[src/rtl/nabp_shift_accumulator.sv]
// Walks LINES line positions per projection angle, accumulating |tan/cot| into a fractional
// accumulator and issuing a one-line shift command on every fractional carry.
module nabp_shift_accumulator #(
    parameter int ANGLE_W = 9,
    parameter int FRAC_W  = 10,
    parameter int BASE_W  = 12,
    parameter int LINES   = 256,
    parameter int LINE_W  = 8
) (
    input  logic                clk,
    input  logic                reset,
    input  logic                sh_kick,
    input  logic [ANGLE_W-1:0]  sh_angle,
    output logic                sh_ready,
    output logic                sh_err,
    output logic [ANGLE_W-1:0]  lut_angle,
    input  logic [BASE_W-1:0]   lut_accu_base,
    input  logic                sh_stall,
    output logic                sh_line_valid,
    output logic [LINE_W-1:0]   sh_line_idx,
    output logic                sh_shift_en,
    output logic                sh_shift_dir,
    output logic                sh_done
);

    typedef enum logic [2:0] {
        S_IDLE,
        S_LUT_REQ,
        S_LUT_CAP,
        S_RUN,
        S_DONE
    } state_t;

    localparam logic [ANGLE_W-1:0] ANGLE_MAX = ANGLE_W'(179);
    localparam logic [FRAC_W:0]    ONE       = {1'b1, {FRAC_W{1'b0}}};
    localparam logic [FRAC_W-1:0]  HALF      = {1'b1, {(FRAC_W-1){1'b0}}};
    localparam logic [LINE_W-1:0]  LAST_LINE = LINE_W'(LINES - 1);

    state_t              state_q, state_d;
    logic [ANGLE_W-1:0]  lut_angle_q, lut_angle_d;
    logic                dir_q, dir_d;
    logic [FRAC_W:0]     mag_q, mag_d;
    logic [FRAC_W-1:0]   acc_q, acc_d;
    logic [LINE_W-1:0]   line_q, line_d;
    logic                ready_q, ready_d;
    logic                err_q, err_d;
    logic                vld_q, vld_d;
    logic [LINE_W-1:0]   idx_q, idx_d;
    logic                shift_q, shift_d;
    logic                sdir_q, sdir_d;
    logic                done_q, done_d;

    logic [BASE_W-1:0]   base_abs;
    logic [FRAC_W:0]     mag_clamped;
    logic [FRAC_W:0]     sum;

    // Negating the most-negative code yields itself, which as unsigned exceeds 1.0 and clamps.
    always_comb begin
        base_abs    = lut_accu_base[BASE_W-1] ? (BASE_W'(0) - lut_accu_base) : lut_accu_base;
        mag_clamped = (base_abs > BASE_W'(ONE)) ? ONE : base_abs[FRAC_W:0];
        sum         = {1'b0, acc_q} + mag_q;
    end

    always_comb begin
        state_d     = state_q;
        lut_angle_d = lut_angle_q;
        dir_d       = dir_q;
        mag_d       = mag_q;
        acc_d       = acc_q;
        line_d      = line_q;
        ready_d     = ready_q;
        err_d       = 1'b0;
        vld_d       = vld_q;
        idx_d       = idx_q;
        shift_d     = shift_q;
        sdir_d      = sdir_q;
        done_d      = 1'b0;

        case (state_q)
            S_IDLE: begin
                if (sh_kick) begin
                    if (sh_angle > ANGLE_MAX) begin
                        err_d = 1'b1;
                    end else begin
                        lut_angle_d = sh_angle;
                        ready_d     = 1'b0;
                        state_d     = S_LUT_REQ;
                    end
                end
            end
            S_LUT_REQ: state_d = S_LUT_CAP;
            S_LUT_CAP: begin
                dir_d   = lut_accu_base[BASE_W-1];
                mag_d   = mag_clamped;
                acc_d   = HALF;
                line_d  = '0;
                state_d = S_RUN;
            end
            S_RUN: begin
                if (!sh_stall) begin
                    // The beat on the output is accepted at this edge; the last one ends the pass.
                    if (vld_q && idx_q == LAST_LINE) begin
                        vld_d   = 1'b0;
                        idx_d   = '0;
                        shift_d = 1'b0;
                        sdir_d  = 1'b0;
                        done_d  = 1'b1;
                        state_d = S_DONE;
                    end else begin
                        vld_d   = 1'b1;
                        idx_d   = line_q;
                        shift_d = sum[FRAC_W];
                        sdir_d  = dir_q;
                        acc_d   = sum[FRAC_W-1:0];
                        if (line_q != LAST_LINE) begin
                            line_d = line_q + 1'b1;
                        end
                    end
                end
            end
            S_DONE: begin
                ready_d = 1'b1;
                state_d = S_IDLE;
            end
            default: state_d = S_IDLE;
        endcase
    end

    always_ff @(posedge clk or posedge reset) begin
        if (reset) begin
            state_q     <= S_IDLE;
            lut_angle_q <= '0;
            dir_q       <= 1'b0;
            mag_q       <= '0;
            acc_q       <= '0;
            line_q      <= '0;
            ready_q     <= 1'b1;
            err_q       <= 1'b0;
            vld_q       <= 1'b0;
            idx_q       <= '0;
            shift_q     <= 1'b0;
            sdir_q      <= 1'b0;
            done_q      <= 1'b0;
        end else begin
            state_q     <= state_d;
            lut_angle_q <= lut_angle_d;
            dir_q       <= dir_d;
            mag_q       <= mag_d;
            acc_q       <= acc_d;
            line_q      <= line_d;
            ready_q     <= ready_d;
            err_q       <= err_d;
            vld_q       <= vld_d;
            idx_q       <= idx_d;
            shift_q     <= shift_d;
            sdir_q      <= sdir_d;
            done_q      <= done_d;
        end
    end

    assign sh_ready      = ready_q;
    assign sh_err        = err_q;
    assign lut_angle     = lut_angle_q;
    assign sh_line_valid = vld_q;
    assign sh_line_idx   = idx_q;
    assign sh_shift_en   = shift_q;
    assign sh_shift_dir  = sdir_q;
    assign sh_done       = done_q;

endmodule

[config.mk]
export PLATFORM = ihp-sg13g2
export DESIGN_NAME = nabp_shift_accumulator
export DESIGN_NICKNAME = d
export VERILOG_FILES = /design/src/rtl/nabp_shift_accumulator.sv
export SDC_FILE = /design/constraint.sdc
export NUM_CORES = 1
export LEC_CHECK = 0
export ABC_AREA = 1
export BUFFER_PORTS_ARGS = -buffer_cell sg13g2_buf_2
export CAP_MARGIN = 40
export CORE_MARGIN = 20
export CORE_UTILIZATION = 25
export CTS_CLUSTER_SIZE = 4
export DETAILED_ROUTE_END_ITERATION = 8
export GPL_TIMING_DRIVEN = 0
export PLACE_DENSITY = 0.42
export RECOVER_POWER = 25
export REMOVE_ABC_BUFFERS = 1
export SKIP_CTS_REPAIR_TIMING = 1
export SLEW_MARGIN = 20
export SYNTH_ARGS = -nofsm -noshare
export SYNTH_HDL_FRONTEND = slang
export SYNTH_SLANG_ARGS = --single-unit
[constraint.sdc]
create_clock -name clk -period 3.1 [get_ports clk]
set_input_delay 0.465 -clock clk [delete_from_list [all_inputs] [get_ports clk]]
set_output_delay 0.465 -clock clk [all_outputs]
set_load 0.005 [all_outputs]
==> reports/qor.yml, run 1 <==
synthesis:
  synthCells: 339
  synth.avg_cell_area_um2: 15.3
  syn_area_um2: 5190
  yosys_warnings: 1
  yosysMostFrequentCell: "nand2_1"
  synth.distinct_cells: 32
  ys_seq_area_share_pct: 52.9
  synth_seq_cells: 56
  synth_flop_cell: "dfrbpq_1"
  synth_top_area_share_pct: 52.9
  synth_common_cells: "62 x nand2_1, 56 x dfrbpq_1, 51 x inv_1"
  yosys-top-cells-area: "dfrbpq_1 53%, nand2_1 8.7%, o21ai_1 7.2%"
  yosysTopAreaCell: "dfrbpq_1"
worst_setup_path:
  worstSetupPathType: "flip-flop to flip-flop"
  worstPathMaxFanout: 8
  critPathCaptureType: "flip-flop"
  slowest_stage: "buf_1"
  max_stage_delay_ns: 0.21
  reg2reg_setup_slack_ns: 1.18
  critPathCapture: "line_q[5]$_DFFE_PP0P_"
  path_cells: "inv_1, nand2b_2, nor2b_2, buf_1, inv_1, nand2_1, nand2_2, inv_4, buf_1, nand2_2, inv_2, nand2_1, nor2_2, nand2_1, nand2_1, a21oi_1"
  cpLargestDelayFamily: "simple AND/OR/NAND/NOR gates"
  crit_required_ns: 3.16
  arrival_ns: 1.98
  cp_common_cell: "nand2_1"
  rr_startpoint: "state_q[2]$_DFFE_PP0P_"
  crit_buf_inv: 6
  cp-startpoint: "state_q[2]$_DFFE_PP0P_"
  reg2regPathDepth: 16
  worst_setup_path_start_kind: "flip-flop"
  timing.rr.end: "line_q[5]$_DFFE_PP0P_"
  crit_cells: 16
sta:
  finClkSkew_ns: 0.00611
  setup_viol: 0
  maxSlewViolCount: 0
  finalSetupTns_ns: 0
  timing.final.crit_share_pct: 61.8
  fmax_mhz: 522
  drv_fanout: 0
  relSlewSlack_pct: 87.2
  period_needed_ns: 1.92
  final-hold-violation-count: 0
  rsz0062_at_grt: "false"
  worst_slew_pin_slew_ns: 0.321
finish:
  fillers: 1379
  antenna_cells: 0
  drive_gt1_share_pct: 13.0
  fin_nets: 435
  design_area_um2: 5860
  area_growth_pct: 12.9
route:
  metal2_length_um: 5010
  route.metal4.wl_um: 26
  num_vias: 2274
  dr_wl_metal3_um: 4680
  post_drt_wl_per_cell_um: 23.8
  vias_per_cell: 5.57
  ant_nets: 0
  drt-total-wl_um: 9710
  dr.pass1.iters: 4
  initialDrtViolationCount: 68
  post-route-drc-count: 0
clock_tree:
  clkSinkCount: 56
  numCtsBuffers: 9
  htree_levels: 3
  cts_tree: "built"
  root_buffer: "buf_8"
  insertion_delay_ns: 0.18
  cts.path.max_buffers: 2
  clkTransAtPathRegs_ns: 0.03
placed_design:
  placed_area_um2: 5680
  dpl.hpwl_um: 7750
  portBuffers: 47
  gp_congestion: 0.508
outcome:
  status: "completed"
global_route:
  grt_pass1_vias: 2479
  grt_use_total_pct: 4.02
  grt_max_degree: 9
  grt_antenna_before_repair: 0
  grt_pass1_wl_um: 15200
  grt_overflow: 0
floorplanning:
  die_w_um: 184
  die_area_um2: 33900
  core_area_um2: 20100
  die_h_um: 184
  io_pins: 48
  initial_core_util_pct: 25.9
  rows: 37
  num_tap_cells: 0
min_path:
  hold_path_class: "flip-flop to flip-flop"
pwr:
  max-vdd-ir-drop_mv: 4.66
  p_leak_nw: 907
  p_per_area_nw_per_um2: 397
job:
  drv_cap: 0
[cells in the final DEF (no fill, tap or decap), types with 2 or more instances in the layout]
cell type / count
buf_8: 9
buf_2: 25
nand2b_1: 5
nand2_2: 11
mux2_1: 6
nand3_1: 11
a21oi_1: 19
nor3_1: 6
nand4_1: 3
xnor2_1: 9
inv_1: 51
and2_1: 2
buf_1: 41
dfrbpq_1: 56
nor2_1: 27
or2_1: 2
o21ai_1: 41
nor3_2: 3
nor2b_1: 2
nand2_1: 62
xor2_1: 4
nand3b_1: 4
[layer usage]
layer	part of all wire (%)	up-vias	GRT usage (%)
Metal5	0	-	0
Metal4	0.27	0	0
Metal3	48	7	7.20
Metal2	52	1002	9.08
Metal1	-	1265	-
[worst min-delay path by stage]
stage,from,endpoint,slack (ns),cells past startpoint
2_1_floorplan,lut_angle[8]$_DFFE_PP0P_,lut_angle[8]$_DFFE_PP0P_,0.26,1
4_1_cts,lut_angle[8]$_DFFE_PP0P_,lut_angle[8]$_DFFE_PP0P_,0.28,1
3_5_place_dp,lut_angle[8]$_DFFE_PP0P_,lut_angle[8]$_DFFE_PP0P_,0.27,1
5_1_grt,lut_angle[8]$_DFFE_PP0P_,lut_angle[8]$_DFFE_PP0P_,0.29,1
3_3_place_gp,lut_angle[8]$_DFFE_PP0P_,lut_angle[8]$_DFFE_PP0P_,0.27,1
6_report,lut_angle[8]$_DFFE_PP0P_,lut_angle[8]$_DFFE_PP0P_,0.28,1
[cell type report]
type                            count  area (um^2)  share of cell area [%]
Multi-Input combinational cell    224         2080                    35.5
Sequential cell                    56         2740                    46.8
Timing Repair Buffer               66          524                    8.95
Inverter                           53          296                    5.05
Clock buffer                        9          212                    3.62
[where the power goes]
part | switching [mW] | total (mW) | internal (mW)
Clock | 0.173 | 0.387 | 0.214
Combinational | 0.345 | 0.571 | 0.226
Sequential | 0.0853 | 1.37 | 1.28
[worst register-to-register path, stage by stage (launching register included)]
cell	delay [ns]
dfrbpq_1	0.20
inv_1	0.07
nand2b_2	0.08
nor2b_2	0.13
buf_1	0.21
inv_1	0.19
nand2_1	0.08
nand2_2	0.10
inv_4	0.04
buf_1	0.21
nand2_2	0.11
inv_2	0.05
nand2_1	0.08
nor2_2	0.09
nand2_1	0.08
nand2_1	0.05
a21oi_1	0.04
[logic make-up after synthesis]
group	count (synthesis)	synth area share, %
simple gates	143	23.4
xor+xnor	13	3.64
buf+inv	59	7.03
mux	6	2.10
flops	56	52.9
compound gates	62	10.9
[flip-flops by register name, indices dropped and copies added (netlist names)]
name           count
line_q             8
sh_shift_en        1
state_q            3
lut_angle          9
sh_shift_dir       1
acc_q             10
mag_q             11
sh_done            1
sh_ready           1
sh_line_valid      1
dir_q              1
sh_err             1
sh_line_idx        8
[metrics by stage]
stage                     util (%)  worst slack (ns)  hold slack (ns)  power (mW)  std cells
final                         29.2              1.18            0.276        2.32        408
after global routing          29.2             0.946            0.290        2.47        408
after detailed placement      28.3              1.09            0.269        1.98        399
after CTS                     29.4              1.13            0.280        2.37        408
after floorplan                  -              1.45            0.265        1.74        333
after global placement        27.6             0.905            0.265        1.96        380
No activity file was read; power rests on OpenSTA's default activity.
==> run 2: changes to the inputs <==
==> constraint.sdc (replaced) <==
create_clock -name clk -period 2 [get_ports clk]
set_input_delay 0.3 -clock clk [delete_from_list [all_inputs] [get_ports clk]]
set_output_delay 0.3 -clock clk [all_outputs]
set_load 0.005 [all_outputs]
==> run 2 against run 1 <==
  * Largest power group unchanged
  * Sequential cell count is the same
  * Clock-buffer cell count is the same
  * Core utilization is essentially flat
  * Non-clock buffer count is the same
  * Critical path depth shrank 1
  * Clock power grew 55%
  * Global-route usage is the same
  * Cell area is essentially flat
  * Combinational power grew 56%
  * Register-to-register slack lost 0.95 ns
  * Via count is the same
==> reports/qor.yml, run 2 (synthesis gave the netlist of run 1 again) <==
min_path:
  hp-start: "lut_angle[8]$_DFFE_PP0P_"
  hold_path_class: "flip-flop to flip-flop"
  worst_hold_path.endpoint: "lut_angle[8]$_DFFE_PP0P_"
  holdPathStages: 1
global_route:
  grt_overflow: 0
  grt_pass1_vias: 2479
  use_metal3_pct: 7.20
  gr-usage-metal2_pct: 9.08
  grt_use_total_pct: 4.02
  grtUsagemetal4_pct: 0
  busiest_layer: "Metal2"
  grt_pass1_wl_um: 15200
  grt_max_degree: 9
  grt_antenna_before_repair: 0
clock_tree:
  htree_levels: 3
  numCtsBuffers: 9
  cts_tree: "built"
  clkSinkCount: 56
  clkTransAtPathRegs_ns: 0.03
  insertion_delay_ns: 0.18
  root_buffer: "buf_8"
  cts.path.max_buffers: 2
sta:
  setup_viol: 0
  maxSlewViolCount: 0
  worst_slew_pin_slew_ns: 0.338
  fmax_mhz: 566
  rsz0062_at_grt: "false"
  worst_slack_ns: 0.234
  relSlewSlack_pct: 86.5
  drv_fanout: 0
  finClkSkew_ns: 0.00636
  timing.final.crit_share_pct: 88.3
  period_needed_ns: 1.77
  final-hold-violation-count: 0
route:
  dr.pass1.iters: 4
  ant_nets: 0
  drt-total-wl_um: 9710
  dr_wl_metal3_um: 4680
  vias_per_cell: 5.57
  initialDrtViolationCount: 67
  metal2_length_um: 5000
  post-route-drc-count: 0
  num_vias: 2274
  route.metal4.wl_um: 26
  post_drt_wl_per_cell_um: 23.8
finish:
  final_common_cell: "nand2_1"
  layout_common_cells: "62 x nand2_1, 56 x dfrbpq_1, 50 x inv_1"
  area_growth_pct: 12.9
  fillers: 1378
  largest_reg_flops: 11
  fin_util_pct: 29.2
  fin_nets: 435
  multi_input_area_um2: 2080
  regArea_um2: 2740
  regMostFlops: "mag_q"
  antenna_cells: 0
  design_area_um2: 5860
  drive_gt1_share_pct: 13.5
floorplanning:
  initial_core_util_pct: 25.9
  die_w_um: 184
  io_pins: 48
  die_area_um2: 33900
  core_area_um2: 20100
  rows: 37
  num_tap_cells: 0
  die_h_um: 184
worst_setup_path:
  worstPathMaxFanout: 8
  arrival_ns: 1.82
  worst_setup_path_start_kind: "flip-flop"
  reg2reg_setup_slack_ns: 0.23
  critPathCaptureType: "flip-flop"
  worstSetupPathType: "flip-flop to flip-flop"
  rr_startpoint: "sh_line_idx[2]$_DFFE_PP0P_"
  timing.rr.end: "line_q[5]$_DFFE_PP0P_"
  reg2regPathDepth: 15
  crit_required_ns: 2.06
placed_design:
  gp_congestion: 0.508
  dpl_worst_slack_ns: 0.0282
  portBuffers: 47
  placed_area_um2: 5680
  dpl.hpwl_um: 7750
pwr:
  p_leak_nw: 907
  max-vdd-ir-drop_mv: 7.22
  fin_total_pwr_mw: 3.60
  p_per_area_nw_per_um2: 615
outcome:
  status: "completed"
job:
  drv_cap: 0
run 2: per-layer routing:
| metal | up-vias | share of wire (%) |
|---|---|---|
| Metal5 | - | 0 |
| Metal4 | 0 | 0.27 |
| Metal3 | 7 | 48 |
| Metal2 | 1002 | 52 |
| Metal1 | 1265 | - |
run 2: how the worst max path moves through the flow:
| stage | start | end | slack (ns) |
|---|---|---|---|
| after floorplan | reset | acc_q[0]$_DFFE_PP0P_ | 0.51 |
| after global placement | reset | sh_line_idx[3]$_DFFE_PP0P_ | -0.03 |
| after detailed placement | state_q[2]$_DFFE_PP0P_ | line_q[5]$_DFFE_PP0P_ | 0.03 |
| after CTS | state_q[2]$_DFFE_PP0P_ | line_q[5]$_DFFE_PP0P_ | 0.03 |
| after global routing | state_q[2]$_DFFE_PP0P_ | line_q[3]$_DFFE_PP0P_ | 0.02 |
| final | sh_line_idx[2]$_DFFE_PP0P_ | line_q[5]$_DFFE_PP0P_ | 0.23 |
run 2: stage by stage:
stage                     std cells  hold slack (ns)  setup TNS [ns]
after floorplan                 333            0.265               0
after global placement          380            0.265          -0.960
after detailed placement        399            0.269               0
after CTS                       408            0.276               0
after global routing            408            0.276               0
final                           408            0.276               0
run 2: final cells by class:
cell class              count  share of cell area [%]
clock buffers               9                    3.62
multi-input cells         224                    35.5
repair buffers             66                    8.98
flip-flops and latches     56                    46.8
inverters                  53                    5.08
run 2: where the power goes:
| part | switching [mW] | internal (mW) |
|---|---|---|
| logic | 0.535 | 0.353 |
| clock network | 0.267 | 0.331 |
| registers | 0.132 | 1.99 |
| total | 0.934 | 2.67 |
run 2: critical path, cell delays in order, from the launching register on:
cell	delay, ns
dfrbpq_1	0.21
nand4_1	0.12
nor3_1	0.12
nand4_1	0.32
nand2_1	0.11
nand2_1	0.08
nand2_2	0.08
inv_4	0.04
buf_1	0.18
nand2_2	0.08
inv_2	0.04
nand2_1	0.06
nor2_2	0.05
nand2_1	0.05
nand2_1	0.05
a21oi_1	0.06
